===== src/rtl/traffic_pkg.sv =====
// Shared types for the highway/farm-road light controller: light encoding and
// the state enums of the two handshaking FSMs.
package traffic_pkg;

    typedef enum logic [1:0] {
        RED    = 2'b00,
        YELLOW = 2'b01,
        GREEN  = 2'b10
    } light_t;

    typedef enum logic [1:0] {
        HW_GREEN  = 2'b00,
        HW_YELLOW = 2'b01,
        HW_IDLE   = 2'b10
    } hw_state_t;

    typedef enum logic [1:0] {
        FW_IDLE   = 2'b00,
        FW_GREEN  = 2'b01,
        FW_YELLOW = 2'b10
    } fw_state_t;

endpackage


===== src/rtl/tl_timer.sv =====
// Shared interval timer: saturating up-counter with clear, plus short/long
// threshold compares on the registered count.
module tl_timer #(
    parameter int SHORT_CYCLES = 3,
    parameter int LONG_CYCLES  = 10
) (
    input  logic clk,
    input  logic reset,
    input  logic clr,
    output logic short_timeout,
    output logic long_timeout
);
    localparam int CW = $clog2(LONG_CYCLES + 1);

    logic [CW-1:0] count;

    always_ff @(posedge clk) begin
        if (reset || clr)
            count <= '0;
        else if (count != CW'(LONG_CYCLES))
            count <= count + CW'(1);
    end

    assign short_timeout = (count >= CW'(SHORT_CYCLES));
    assign long_timeout  = (count >= CW'(LONG_CYCLES));

endmodule


===== src/rtl/traffic_light_ctrl.sv =====
// Intersection controller: highway and farm-road FSMs hand the right of way
// to each other through one-cycle invoke pulses, sharing a single timer.
module traffic_light_ctrl
    import traffic_pkg::*;
#(
    parameter int SHORT_CYCLES = 3,
    parameter int LONG_CYCLES  = 10
) (
    input  logic       clk,
    input  logic       reset,
    input  logic       car_on_fw,
    output logic [1:0] hw_light,
    output logic [1:0] fw_light,
    output logic       short_timeout,
    output logic       long_timeout
);
    hw_state_t hw_state, hw_next;
    fw_state_t fw_state, fw_next;
    logic      invk_hw, invk_fw;
    logic      timer_hw_reset, timer_fw_reset;

    tl_timer #(
        .SHORT_CYCLES(SHORT_CYCLES),
        .LONG_CYCLES (LONG_CYCLES)
    ) u_timer (
        .clk          (clk),
        .reset        (reset),
        .clr          (timer_hw_reset | timer_fw_reset),
        .short_timeout(short_timeout),
        .long_timeout (long_timeout)
    );

    // Handover pulses derived straight from state so neither FSM depends on
    // the other's next-state logic (no combinational loop between them).
    assign timer_hw_reset = ((hw_state == HW_GREEN) && long_timeout && car_on_fw) ||
                            ((hw_state == HW_YELLOW) && short_timeout);
    assign invk_fw        = (hw_state == HW_YELLOW) && short_timeout;
    assign timer_fw_reset = ((fw_state == FW_GREEN) && (!car_on_fw || long_timeout)) ||
                            ((fw_state == FW_YELLOW) && short_timeout);
    assign invk_hw        = (fw_state == FW_YELLOW) && short_timeout;

    always_ff @(posedge clk) begin
        if (reset) begin
            hw_state <= HW_GREEN;
            fw_state <= FW_IDLE;
        end else begin
            hw_state <= hw_next;
            fw_state <= fw_next;
        end
    end

    always_comb begin
        hw_next = hw_state;
        unique case (hw_state)
            HW_GREEN:  if (long_timeout && car_on_fw) hw_next = HW_YELLOW;
            HW_YELLOW: if (short_timeout)             hw_next = HW_IDLE;
            HW_IDLE:   if (invk_hw)                   hw_next = HW_GREEN;
            default:                                  hw_next = HW_GREEN;
        endcase
    end

    always_comb begin
        fw_next = fw_state;
        unique case (fw_state)
            FW_IDLE:   if (invk_fw)                     fw_next = FW_GREEN;
            FW_GREEN:  if (!car_on_fw || long_timeout)  fw_next = FW_YELLOW;
            FW_YELLOW: if (short_timeout)               fw_next = FW_IDLE;
            default:                                    fw_next = FW_IDLE;
        endcase
    end

    always_comb begin
        hw_light = RED;
        fw_light = RED;
        case (hw_state)
            HW_GREEN:  hw_light = GREEN;
            HW_YELLOW: hw_light = YELLOW;
            default:   hw_light = RED;
        endcase
        case (fw_state)
            FW_GREEN:  fw_light = GREEN;
            FW_YELLOW: fw_light = YELLOW;
            default:   fw_light = RED;
        endcase
    end

endmodule


===== config.mk =====
export PLATFORM = ihp-sg13g2
export DESIGN_NAME = traffic_light_ctrl
export DESIGN_NICKNAME = d
export VERILOG_FILES = /design/src/rtl/traffic_pkg.sv /design/src/rtl/tl_timer.sv /design/src/rtl/traffic_light_ctrl.sv
export SDC_FILE = /design/constraint.sdc
export NUM_CORES = 1
export LEC_CHECK = 0
export BUFFER_PORTS_ARGS = -buffer_cell sg13g2_buf_2
export CORE_AREA = 18 18 81 84
export CTS_CLUSTER_DIAMETER = 50
export DETAILED_ROUTE_END_ITERATION = 8
export DIE_AREA = 0 0 99 102
export GPL_ROUTABILITY_DRIVEN = 1
export HOLD_SLACK_MARGIN = 0.1
export PLACE_DENSITY = 0.38
export SYNTH_ARGS = -nofsm -noshare
export SYNTH_HDL_FRONTEND = slang
export SYNTH_HIERARCHICAL = 1
export SYNTH_SLANG_ARGS = --single-unit
export TNS_END_PERCENT = 30

===== constraint.sdc =====
create_clock -name clk -period 0.99 [get_ports clk]
set_input_delay 0.099 -clock clk [delete_from_list [all_inputs] [get_ports clk]]
set_output_delay 0.099 -clock clk [all_outputs]
set_load 0.05 [all_outputs]

==> results of run 1 <==
==> per-stage QoR <==
step	power, mW	TNS (ns)	utilization [%]
2_1_floorplan	0.477	0	-
6_report	0.617	0	24.6
3_3_place_gp	0.491	0	22.9
3_5_place_dp	0.490	0	22.9
5_1_grt	0.650	-0.174	24.6
4_1_cts	0.618	0	23.7
==> power groups by stage <==
stage,sequential (mW),clock (mW),combinational (mW)
final,0.447,0.128,0.0419
after global routing,0.447,0.156,0.0475
after CTS,0.447,0.134,0.0377
after detailed placement,0.453,0,0.0368
after global placement,0.453,0,0.0375
after floorplan,0.454,0,0.0225
==> state kept, by name, indices dropped and copies added, names as in the netlist <==
register and cells:
u_timer/count 4, fw_state 2, hw_state 2
==> metal layers <==
layer   vias to the layer above  GRT usage [%]
Metal1                      198              -
Metal2                      134           4.23
Metal3                        0           3.64
Metal4                        0              0
Metal5                        -              0
==> timing repair <==
item                                    in CTS  in global routing
cloned                                       0                  0
gates resized for setup                      1                  2
setup buffers                                0                  3
endpoints found under the setup margin       1                  5
pin swaps                                    0                  5
==> layout by cell type, fill, tap and decap left out, types with 3 or more instances in the layout <==
cell type,count
sg13g2_buf_2,11
sg13g2_nor2b_1,3
sg13g2_dfrbpq_1,7
sg13g2_inv_1,3
sg13g2_o21ai_1,3
sg13g2_buf_1,6
sg13g2_tiehi,8
sg13g2_and2_1,4
==> how the worst min path moves through the flow <==
| stage | start | end | cells past startpoint |
|---|---|---|---|
| finish | reset | hw_state[1] | 2 |
| global route | reset | fw_state[0] | 2 |
| CTS | reset | hw_state[1] | 2 |
| detailed placement | fw_state[1] | fw_state[0] | 1 |
| global placement | fw_state[1] | fw_state[0] | 1 |
| floorplan | reset | hw_state[1] | 1 |
==> cell type report <==
cell class                 instances  area share, %
tie                                8           5.89
inverter                           3           1.66
timing repair buffer              14           11.8
clock buffer                       3           2.76
multi-input combinational         33           37.9
sequential                         8           40.0
==> cell families (layout without fill, tap and decap cells) <==
kind of cell | Yosys count | after routing | share of synthesized area [%]
compound gates | 8 | 8 | 10.2
simple gates | 21 | 21 | 26.9
buf+inv | 4 | 20 | 3.02
flops | 8 | 8 | 50.1
xor+xnor | 3 | 3 | 5.57
other cells | 2 | 8 | 1.86
mux | 1 | 1 | 2.32
==> worst max-delay path: cells and delay by family, from the launching register on <==
kind            cells  cell delay (ns)
simple gates        4             0.47
flops               1             0.19
compound gates      2             0.19
==> results.txt, run 1 <==
----------------------------------------------------
[Outcome]
  Result of the run ... finished clean

[Pwr]
  Internal power ... 0.523 mW
  Relative contribution of the clock network to total power ... 20.7%
  Switching Fraction ... 15.3%
  Gate power share ... 6.8%
  Reg power frac ... 72.5%
  Leakage ... 190 nW
  Worst supply voltage drop on vdd ... 0.00153 V
  Switching power ... 0.0941 mW
  Pwr dens ... 626 nW/µm²

[Placement]
  Placed Instances ... 63
  Placed cell area ... 920 µm²
  Setup WS pre-CTS ... 0.0204 ns
  Routability congestion estimate ... 0.436
  Count of input and output buffers ... 8
  Estimated wirelength of the detail-placed design ... 1.00 mm

[Yosys]
  Number of warning messages in the yosys log ... 4
  Synth Area per Inst ... 16.6 µm²
  Cells taking the most area after synthesis ... sg13g2_dfrbpq_1 50%, sg13g2_and2_1 4.6%, sg13g2_nor2b_1 4.6%, sg13g2_xnor2_1 3.7%, sg13g2_o21ai_1 3.5%
  Post-synthesis instance total ... 47
  Area leader, netlist ... sg13g2_dfrbpq_1
  Primary flip-flop cell chosen by synthesis mapping ... sg13g2_dfrbpq_1
  FF+latch count, synth ... 8
  Fraction of post-synthesis cell area in the top cell type by area ... 50.1%
  Library cell with the highest instance count after synthesis ... sg13g2_dfrbpq_1
  Register area share after synthesis ... 50.1%
  Cell Area, Synth ... 782 µm²
  Commonest cells post-synth ... 8 x sg13g2_dfrbpq_1, 4 x sg13g2_and2_1, 4 x sg13g2_nor2b_1
  Netlist cell types ... 23

[Floorplan]
  Effective utilization at floorplan ... 19.5%
  Placeable Area ... 4010 µm²
  Full die area ... 10100 µm²
  Well-tap cell count ... 0
  Floorplan die width ... 99 µm
  Ports placed on the boundary ... 9
  Die Height ... 102 µm
  Number of rows created at floorplan ... 17

[Final layout]
  Fraction of layout instances using a drive strength above 1 ... 27.5%
  Total Nets Final ... 74
  Final instance area ... 985 µm²
  Count of antenna diodes in the layout ... 0
  Area of the multi-input gates ... 374 µm²
  Layout overhead on the synthesized area ... 26.0%
  Area taken by flip-flops and latches ... 394 µm²
  Final instance count without filler cells ... 69
  Fill cell total of the finished layout ... 292

[STA]
  Ratio of final minimum period to clock period ... 95.9%
  Max-fanout violation count ... 0
  Hold WS ... 0.132 ns
  Slew HR ... 92.6%
  Endpoints failing hold ... 0
  Setup violators final ... 0
  Final critical delay including setup and external delays ... 0.950 ns
  Transition time of the tightest slew-check pin ... 0.186 ns
  Unrepaired setup endpoints after global routing ... true
  Worst setup margin ... 0.0402 ns
  Highest Clock Rate ... 1050 MHz
  Post-Route Skew ... 0.000437 ns
  Slew Limit Fails ... 0

[Worst setup path]
  Worst setup path startpoint ... u_timer/count[1]
  FF-to-FF Start ... u_timer/count[1]
  CP arrival ... 0.99 ns
  Required time worst endpoint ... 1.03 ns
  Sequence of cells on the critical path ... and2_1, or3_2, o21ai_1, o21ai_1, nor2_2, and2_1
  Critical path fanouts, max ... 4
  Kind of end point of the critical path ... register
  FF-to-FF End ... u_timer/count[1]
  CP peak stage delay ... 0.19 ns
  Worst setup path endpoint ... u_timer/count[1]
  Type of origin of the critical path ... register
  Path depth of the worst reg2reg path ... 6
  Category of the critical setup timing path ... reg2reg
  R2R Setup Slk ... 0.04 ns
  Critical path's slowest cell ... sg13g2_dfrbpq_2

[Clock network]
  Cts bufs inserted ... 3
  Master cell of the clock root buffer ... sg13g2_buf_2
  Htree depth ... 1
  CTS tree ... done
  Maximum number of buffers from clock root to sink ... 2
  Hold bufs inserted after CTS ... 0
  Clock transition at path regs ... 0.05 ns
  Total clock sinks ... 8
  Clock latency on the worst-skew pair ... 0.15 ns

[Route]
  Top Layer Used ... Metal3
  1st-pass router iterations ... 2
  Routed wl Metal4 ... 0 µm
  Antenna Nets Post-Route ... 0
  Starting DRT DRC Count ... 6
  DRC viols ... 0
  Detailed Route WL ... 1.26 mm
  Metal2 WL ... 672 µm
  Post-DR vias/cell ... 4.81
  Wire length on Metal3 ... 585 µm
  Vias ... 332
  Final routed wire length divided by cell count ... 18.2 µm

[Min path]
  Min-delay worst type ... in2reg

[GRT]
  Antenna violations before repair ... 0
  Number of global-route vias before repair ... 341
  Wire length of the first global-routing pass ... 1.95 mm
  Congestion Overflow GR ... 0
  Global-route usage over all layers ... 1.96%
  Pin count of the biggest net entering global routing ... 7

[Run]
  Max-cap check violation count ... 0

----------------------------------------------------
Note: power is estimated with default switching activity, not from simulation.
==> run 2: changes to the inputs <==
--- a/config.mk
+++ b/config.mk
@@ -5,6 +5,7 @@
 export SDC_FILE = /design/constraint.sdc
 export NUM_CORES = 1
 export LEC_CHECK = 0
+export ABC_AREA = 1
 export BUFFER_PORTS_ARGS = -buffer_cell sg13g2_buf_2
 export CORE_AREA = 18 18 81 84
 export CTS_CLUSTER_DIAMETER = 50
@@ -12,7 +13,7 @@
 export DIE_AREA = 0 0 99 102
 export GPL_ROUTABILITY_DRIVEN = 1
 export HOLD_SLACK_MARGIN = 0.1
-export PLACE_DENSITY = 0.38
+export PLACE_DENSITY = 0.39
 export SYNTH_ARGS = -nofsm -noshare
 export SYNTH_HDL_FRONTEND = slang
 export SYNTH_HIERARCHICAL = 1
==> results.txt, run 2 <==
----------------------------------------------------
[Route]
  Antenna Nets Post-Route ... 0
  Vias ... 411
  1st-pass router iterations ... 4
  Wire length on Metal3 ... 728 µm
  Post-DR vias/cell ... 5.01
  DRC viols ... 0
  Detailed Route WL ... 1.50 mm
  Final routed wire length divided by cell count ... 18.3 µm
  Starting DRT DRC Count ... 42
  Metal2 WL ... 740 µm
  Routed wl Metal4 ... 29 µm

[Worst setup path]
  Category of the critical setup timing path ... reg2reg
  Kind of end point of the critical path ... register
  Critical path's slowest cell ... sg13g2_dfrbpq_2
  CP arrival ... 0.96 ns
  Required time worst endpoint ... 1.03 ns
  CP peak stage delay ... 0.21 ns
  Sequence of cells on the critical path ... nand2_2, inv_2, nor2_2, nand2_2, o21ai_1, nand2_1, nor2_2, buf_1, nand2_1, nor2b_1
  FF-to-FF Start ... u_timer/count[0]
  Type of origin of the critical path ... register
  Critical path fanouts, max ... 4
  Worst setup path startpoint ... u_timer/count[0]

[Min path]
  Min-delay worst type ... in2reg
  Hold Path Origin ... car_on_fw

[Final layout]
  Area taken by flip-flops and latches ... 397 µm²
  Biggest regs ... u_timer/count: 4 flops, fw_state: 2 flops, hw_state: 2 flops
  Fraction of layout instances using a drive strength above 1 ... 37.8%
  Final instance count without filler cells ... 82
  Top register by number of flip-flops ... u_timer/count
  Fill cell total of the finished layout ... 299
  Count of antenna diodes in the layout ... 0
  Layout overhead on the synthesized area ... 26.9%
  Total Nets Final ... 87
  Highest-count cells in the layout ignoring fill and taps ... 10 x sg13g2_nand2_1, 10 x sg13g2_buf_2, 8 x sg13g2_tiehi
  Final Core Density ... 26.5%
  Flip-flop count of the largest register, all copies and words added ... 4
  Area of the multi-input gates ... 385 µm²

[STA]
  Worst setup margin ... 0.0680 ns
  Slew HR ... 95.1%
  Slew Limit Fails ... 0
  Post-Route Skew ... 0.00428 ns
  Hold WS ... 0.142 ns
  Highest Clock Rate ... 1080 MHz
  Final critical delay including setup and external delays ... 0.922 ns
  Ratio of final minimum period to clock period ... 93.1%
  Transition time of the tightest slew-check pin ... 0.122 ns
  Endpoints failing hold ... 0
  Max-fanout violation count ... 0
  Setup violators final ... 0

[Placement]
  Placed Instances ... 77
  Setup WS pre-CTS ... 0.0407 ns
  Routability congestion estimate ... 0.440
  Count of input and output buffers ... 8
  Estimated wirelength of the detail-placed design ... 1.14 mm

[GRT]
  Metal4 routing resource usage after global routing ... 0%
  Congestion Overflow GR ... 0
  Global-route usage over all layers ... 2.12%
  Pin count of the biggest net entering global routing ... 6
  Layer with the highest usage ... Metal2
  Number of global-route vias before repair ... 377
  Antenna violations before repair ... 0
  Metal3 Usage GRT ... 3.98%
  Wire length of the first global-routing pass ... 2.23 mm
  Metal2 track demand over resource ... 4.51%

[Floorplan]
  Die Height ... 102 µm
  Ports placed on the boundary ... 9
  Number of rows created at floorplan ... 17
  Effective utilization at floorplan ... 20.9%
  Full die area ... 10100 µm²
  Floorplan die width ... 99 µm
  Placeable Area ... 4010 µm²
  Well-tap cell count ... 0

[Pwr]
  Pwr dens ... 592 nW/µm²
  Leakage ... 184 nW
  Overall Power ... 0.628 mW
  Worst supply voltage drop on vdd ... 0.00370 V

[Yosys]
  Commonest cells post-synth ... 11 x sg13g2_nand2_1, 8 x sg13g2_dfrbpq_1, 6 x sg13g2_inv_1
  Synth Area per Inst ... 13.7 µm²
  Number of warning messages in the yosys log ... 4
  Register area share after synthesis ... 46.9%
  Area leader, netlist ... sg13g2_dfrbpq_1
  Netlist cell types ... 17
  Library cell with the highest instance count after synthesis ... sg13g2_nand2_1
  Cells taking the most area after synthesis ... sg13g2_dfrbpq_1 47%, sg13g2_nand2_1 9.5%, sg13g2_nor2_2 6.5%, sg13g2_a21oi_1 5.4%, sg13g2_nand3_1 4.3%
  Primary flip-flop cell chosen by synthesis mapping ... sg13g2_dfrbpq_1
  Cell Area, Synth ... 836 µm²
  FF+latch count, synth ... 8
  Fraction of post-synthesis cell area in the top cell type by area ... 46.9%
  Post-synthesis instance total ... 61

[Clock network]
  Total clock sinks ... 8
  Htree depth ... 1
  Clock transition at path regs ... 0.06 ns
  Cts bufs inserted ... 3
  CTS tree ... done
  Master cell of the clock root buffer ... sg13g2_buf_2
  Clock latency on the worst-skew pair ... 0.16 ns
  Maximum number of buffers from clock root to sink ... 2

[Outcome]
  Result of the run ... finished clean

[Run]
  Max-cap check violation count ... 0

----------------------------------------------------
-- run 2: cell types whose count changed in the layout (fill, tap and decap cells not counted), sizes merged, moves of 3 or more --
cell | previous run | this run
and2 | 4 | 0
inv | 3 | 9
nand2 | 0 | 12
a21oi | 2 | 5
nor2 | 3 | 8
nand3 | 1 | 4
-- run 2: worst paths after layout --
check / to / slack [ns] / cells past startpoint
setup / recovery: u_timer/count[3] / 0.07 / 10
hold / removal: hw_state[0] / 0.14 / 3
setup reg to reg: u_timer/count[3] / 0.07 / 10
hold reg to reg: u_timer/count[0] / 0.29 / 1
-- run 2: cell families (layout without fill, tap and decap cells) --
family / count (synthesis) / after routing / share of synthesized area [%]
and+or+nand+nor: 34 / 34 / 36.0
other: 2 / 8 / 1.74
buffers and inverters: 10 / 25 / 7.81
AOI/OAI and AO/OA: 7 / 7 / 7.59
DFF: 8 / 8 / 46.9
-- run 2: per-layer routing --
metal	vias to the layer above	part of all wire [%]
Metal1	229	-
Metal2	176	49
Metal4	0	1.9
Metal5	-	0
Metal3	6	49
-- run 2: critical path: cells and delay by family, from the launching register on --
family                 cells  cell delay [ns]
AO/OA/AOI/OAI              1             0.05
AND/OR/NAND/NOR            7             0.42
flip-flops                 1             0.21
buffers and inverters      2             0.12
-- run 2: power by group --
part / internal (mW) / switching [mW]
registers: 0.445 / 0.00509
clock network: 0.0601 / 0.0757
logic: 0.0178 / 0.0245
total: 0.523 / 0.105
-- run 2: stage by stage --
stage | instance area (µm²) | setup TNS (ns)
after floorplan | 889 | 0
after global placement | 976 | 0
after detailed placement | 976 | 0
after CTS | 1020 | 0
after global routing | 1060 | -0.0233
final | 1060 | 0
-- run 2: repair_timing --
action	CTS	global route
resized for setup	0	9
setup buffers	0	1
hold buffers	1	0
endpoints found under the hold margin	4	0
endpoints found under the setup margin	0	4
-- run 2: area by class of cell --
class,count,area share [%]
inverters,9,5.81
tie cells,8,5.47
repair buffers,13,12.5
flip-flops and latches,8,37.4
clock buffers,3,2.56
multi-input cells,41,36.2
==> run 3: changes to the inputs <==
--- a/config.mk
+++ b/config.mk
@@ -14,6 +14,7 @@
 export GPL_ROUTABILITY_DRIVEN = 1
 export HOLD_SLACK_MARGIN = 0.1
 export PLACE_DENSITY = 0.39
+export SETUP_SLACK_MARGIN = 0.2
 export SYNTH_ARGS = -nofsm -noshare
 export SYNTH_HDL_FRONTEND = slang
 export SYNTH_HIERARCHICAL = 1
==> results.txt, run 3 (synthesized netlist as in run 2, its figures left out) <==
----------------------------------------------------
[Outcome]
  Result of the run ... finished clean

[Pwr]
  Leakage ... 185 nW
  Pwr dens ... 582 nW/µm²
  Worst supply voltage drop on vdd ... 0.00332 V

[GRT]
  Congestion Overflow GR ... 0
  Pin count of the biggest net entering global routing ... 6
  Number of global-route vias before repair ... 405
  Wire length of the first global-routing pass ... 2.56 mm
  Antenna violations before repair ... 0
  Global-route usage over all layers ... 2.49%

[Clock network]
  CTS tree ... done
  Maximum number of buffers from clock root to sink ... 2
  Htree depth ... 1
  Cts bufs inserted ... 3
  Master cell of the clock root buffer ... sg13g2_buf_2
  Total clock sinks ... 8
  Clock transition at path regs ... 0.06 ns
  Clock latency on the worst-skew pair ... 0.16 ns

[Worst setup path]
  Worst Path Buf+Inv ... 3
  Type of origin of the critical path ... register
  Category of the critical setup timing path ... reg2out
  Cell type group with the largest total delay on the critical path ... buffers and inverters
  Sequence of cells on the critical path ... inv_1, a21oi_2, buf_1, buf_2
  CP arrival ... 0.79 ns
  Critical path fanouts, max ... 5
  FF-to-FF Start ... u_timer/count[1]
  Kind of end point of the critical path ... output port
  Worst setup path endpoint ... long_timeout
  FF-to-FF End ... u_timer/count[2]
  Path depth of the worst reg2reg path ... 9
  Required time worst endpoint ... 0.89 ns
  CP peak stage delay ... 0.22 ns
  Critical path's slowest cell ... sg13g2_dfrbpq_2
  R2R Setup Slk ... 0.12 ns
  Stages on the worst setup path ... 4
  Worst setup path startpoint ... u_timer/count[2]

[Route]
  Final routed wire length divided by cell count ... 18.9 µm
  Starting DRT DRC Count ... 21
  DRC viols ... 0
  1st-pass router iterations ... 3
  Detailed Route WL ... 1.68 mm
  Post-DR vias/cell ... 4.84
  Vias ... 431
  Antenna Nets Post-Route ... 0

[Final layout]
  Final instance count without filler cells ... 89
  Top register by number of flip-flops ... u_timer/count
  Final instance area ... 1130 µm²
  Layout overhead on the synthesized area ... 34.9%
  Commonest non-fill, non-tap cell in the layout ... sg13g2_buf_2
  Fill cell total of the finished layout ... 275
  Count of antenna diodes in the layout ... 0
  Biggest regs ... u_timer/count: 4 flops, fw_state: 2 flops, hw_state: 2 flops
  Fraction of layout instances using a drive strength above 1 ... 38.2%
  Final Core Density ... 28.1%
  Highest-count cells in the layout ignoring fill and taps ... 11 x sg13g2_buf_2, 10 x sg13g2_nand2_1, 10 x sg13g2_buf_1
  Flip-flop count of the largest register, all copies and words added ... 4
  Total Nets Final ... 93

[Floorplan]
  Placeable Area ... 4010 µm²
  Well-tap cell count ... 0
  Effective utilization at floorplan ... 20.9%
  Full die area ... 10100 µm²
  Die Height ... 102 µm
  Ports placed on the boundary ... 9
  Number of rows created at floorplan ... 17
  Floorplan die width ... 99 µm

[STA]
  Ratio of final minimum period to clock period ... 90.2%
  Post-Route Setup TNS ... 0 ns
  Setup violators final ... 0
  Highest Clock Rate ... 1120 MHz
  Max-fanout violation count ... 0
  Transition time of the tightest slew-check pin ... 0.124 ns
  Slew Limit Fails ... 0
  Endpoints failing hold ... 0
  Slew HR ... 95.1%
  Hold WS ... 0.122 ns
  Unrepaired setup endpoints after global routing ... true
  Post-Route Skew ... 0.00564 ns
  Final critical delay including setup and external delays ... 0.893 ns

[Run]
  Max-cap check violation count ... 0

[Placement]
  Count of input and output buffers ... 8
  Placed Instances ... 76
  Estimated wirelength of the detail-placed design ... 1.16 mm
  Routability congestion estimate ... 0.440
  Placed cell area ... 978 µm²

[Min path]
  Worst hold path stage count ... 3
  Hold Path Origin ... car_on_fw
  Min-delay worst type ... in2reg

----------------------------------------------------
[run 3: routing by layer]
metal | GRT usage [%] | wire length, µm | part of all wire (%)
Metal5 | 0 | 0 | 0
Metal4 | 0 | 4 | 0.24
Metal3 | 4.01 | 758 | 45
Metal2 | 6.16 | 921 | 55
[run 3: final cells by class]
| class | instances | area [µm²] | share of cell area, % |
|---|---|---|---|
| Inverter | 9 | 61.7 | 5.47 |
| Timing Repair Buffer | 19 | 178 | 15.8 |
| Tie cell | 8 | 58.1 | 5.14 |
| Clock buffer | 4 | 34.5 | 3.05 |
| Multi-Input combinational cell | 41 | 399 | 35.4 |
| Sequential cell | 8 | 397 | 35.2 |
[run 3: timing repair]
item	4_1_cts	5_1_grt
gates resized for setup	7	1
hold buffers	1	0
setup buffers	5	3
hold endpoints to repair	4	0
pin swaps	1	5
endpoints found under the setup margin	13	14
[run 3: report_power, final]
part           internal [mW]  switching (mW)
Combinational         0.0229          0.0303
Clock                 0.0715          0.0831
Sequential             0.444         0.00408
[run 3: worst min path at each step]
stage                        to  slack [ns]
floorplan           fw_state[0]        0.15
global placement    hw_state[0]        0.27
detailed placement  hw_state[0]        0.27
CTS                 hw_state[0]        0.12
global route        hw_state[0]        0.12
finish              hw_state[0]        0.12
[run 3: per-stage QoR]
stage	power [mW]	setup WS [ns]
floorplan	0.479	0.0314
global placement	0.491	0.0811
detailed placement	0.491	0.0902
CTS	0.655	0.0944
global route	0.682	0.00750
finish	0.657	0.0975
[run 3: tightest hold or removal path, cell delays in order]
cell and delay, ns:
sg13g2_buf_2 0.07, sg13g2_nand3_1 0.04, sg13g2_a21oi_1 0.05
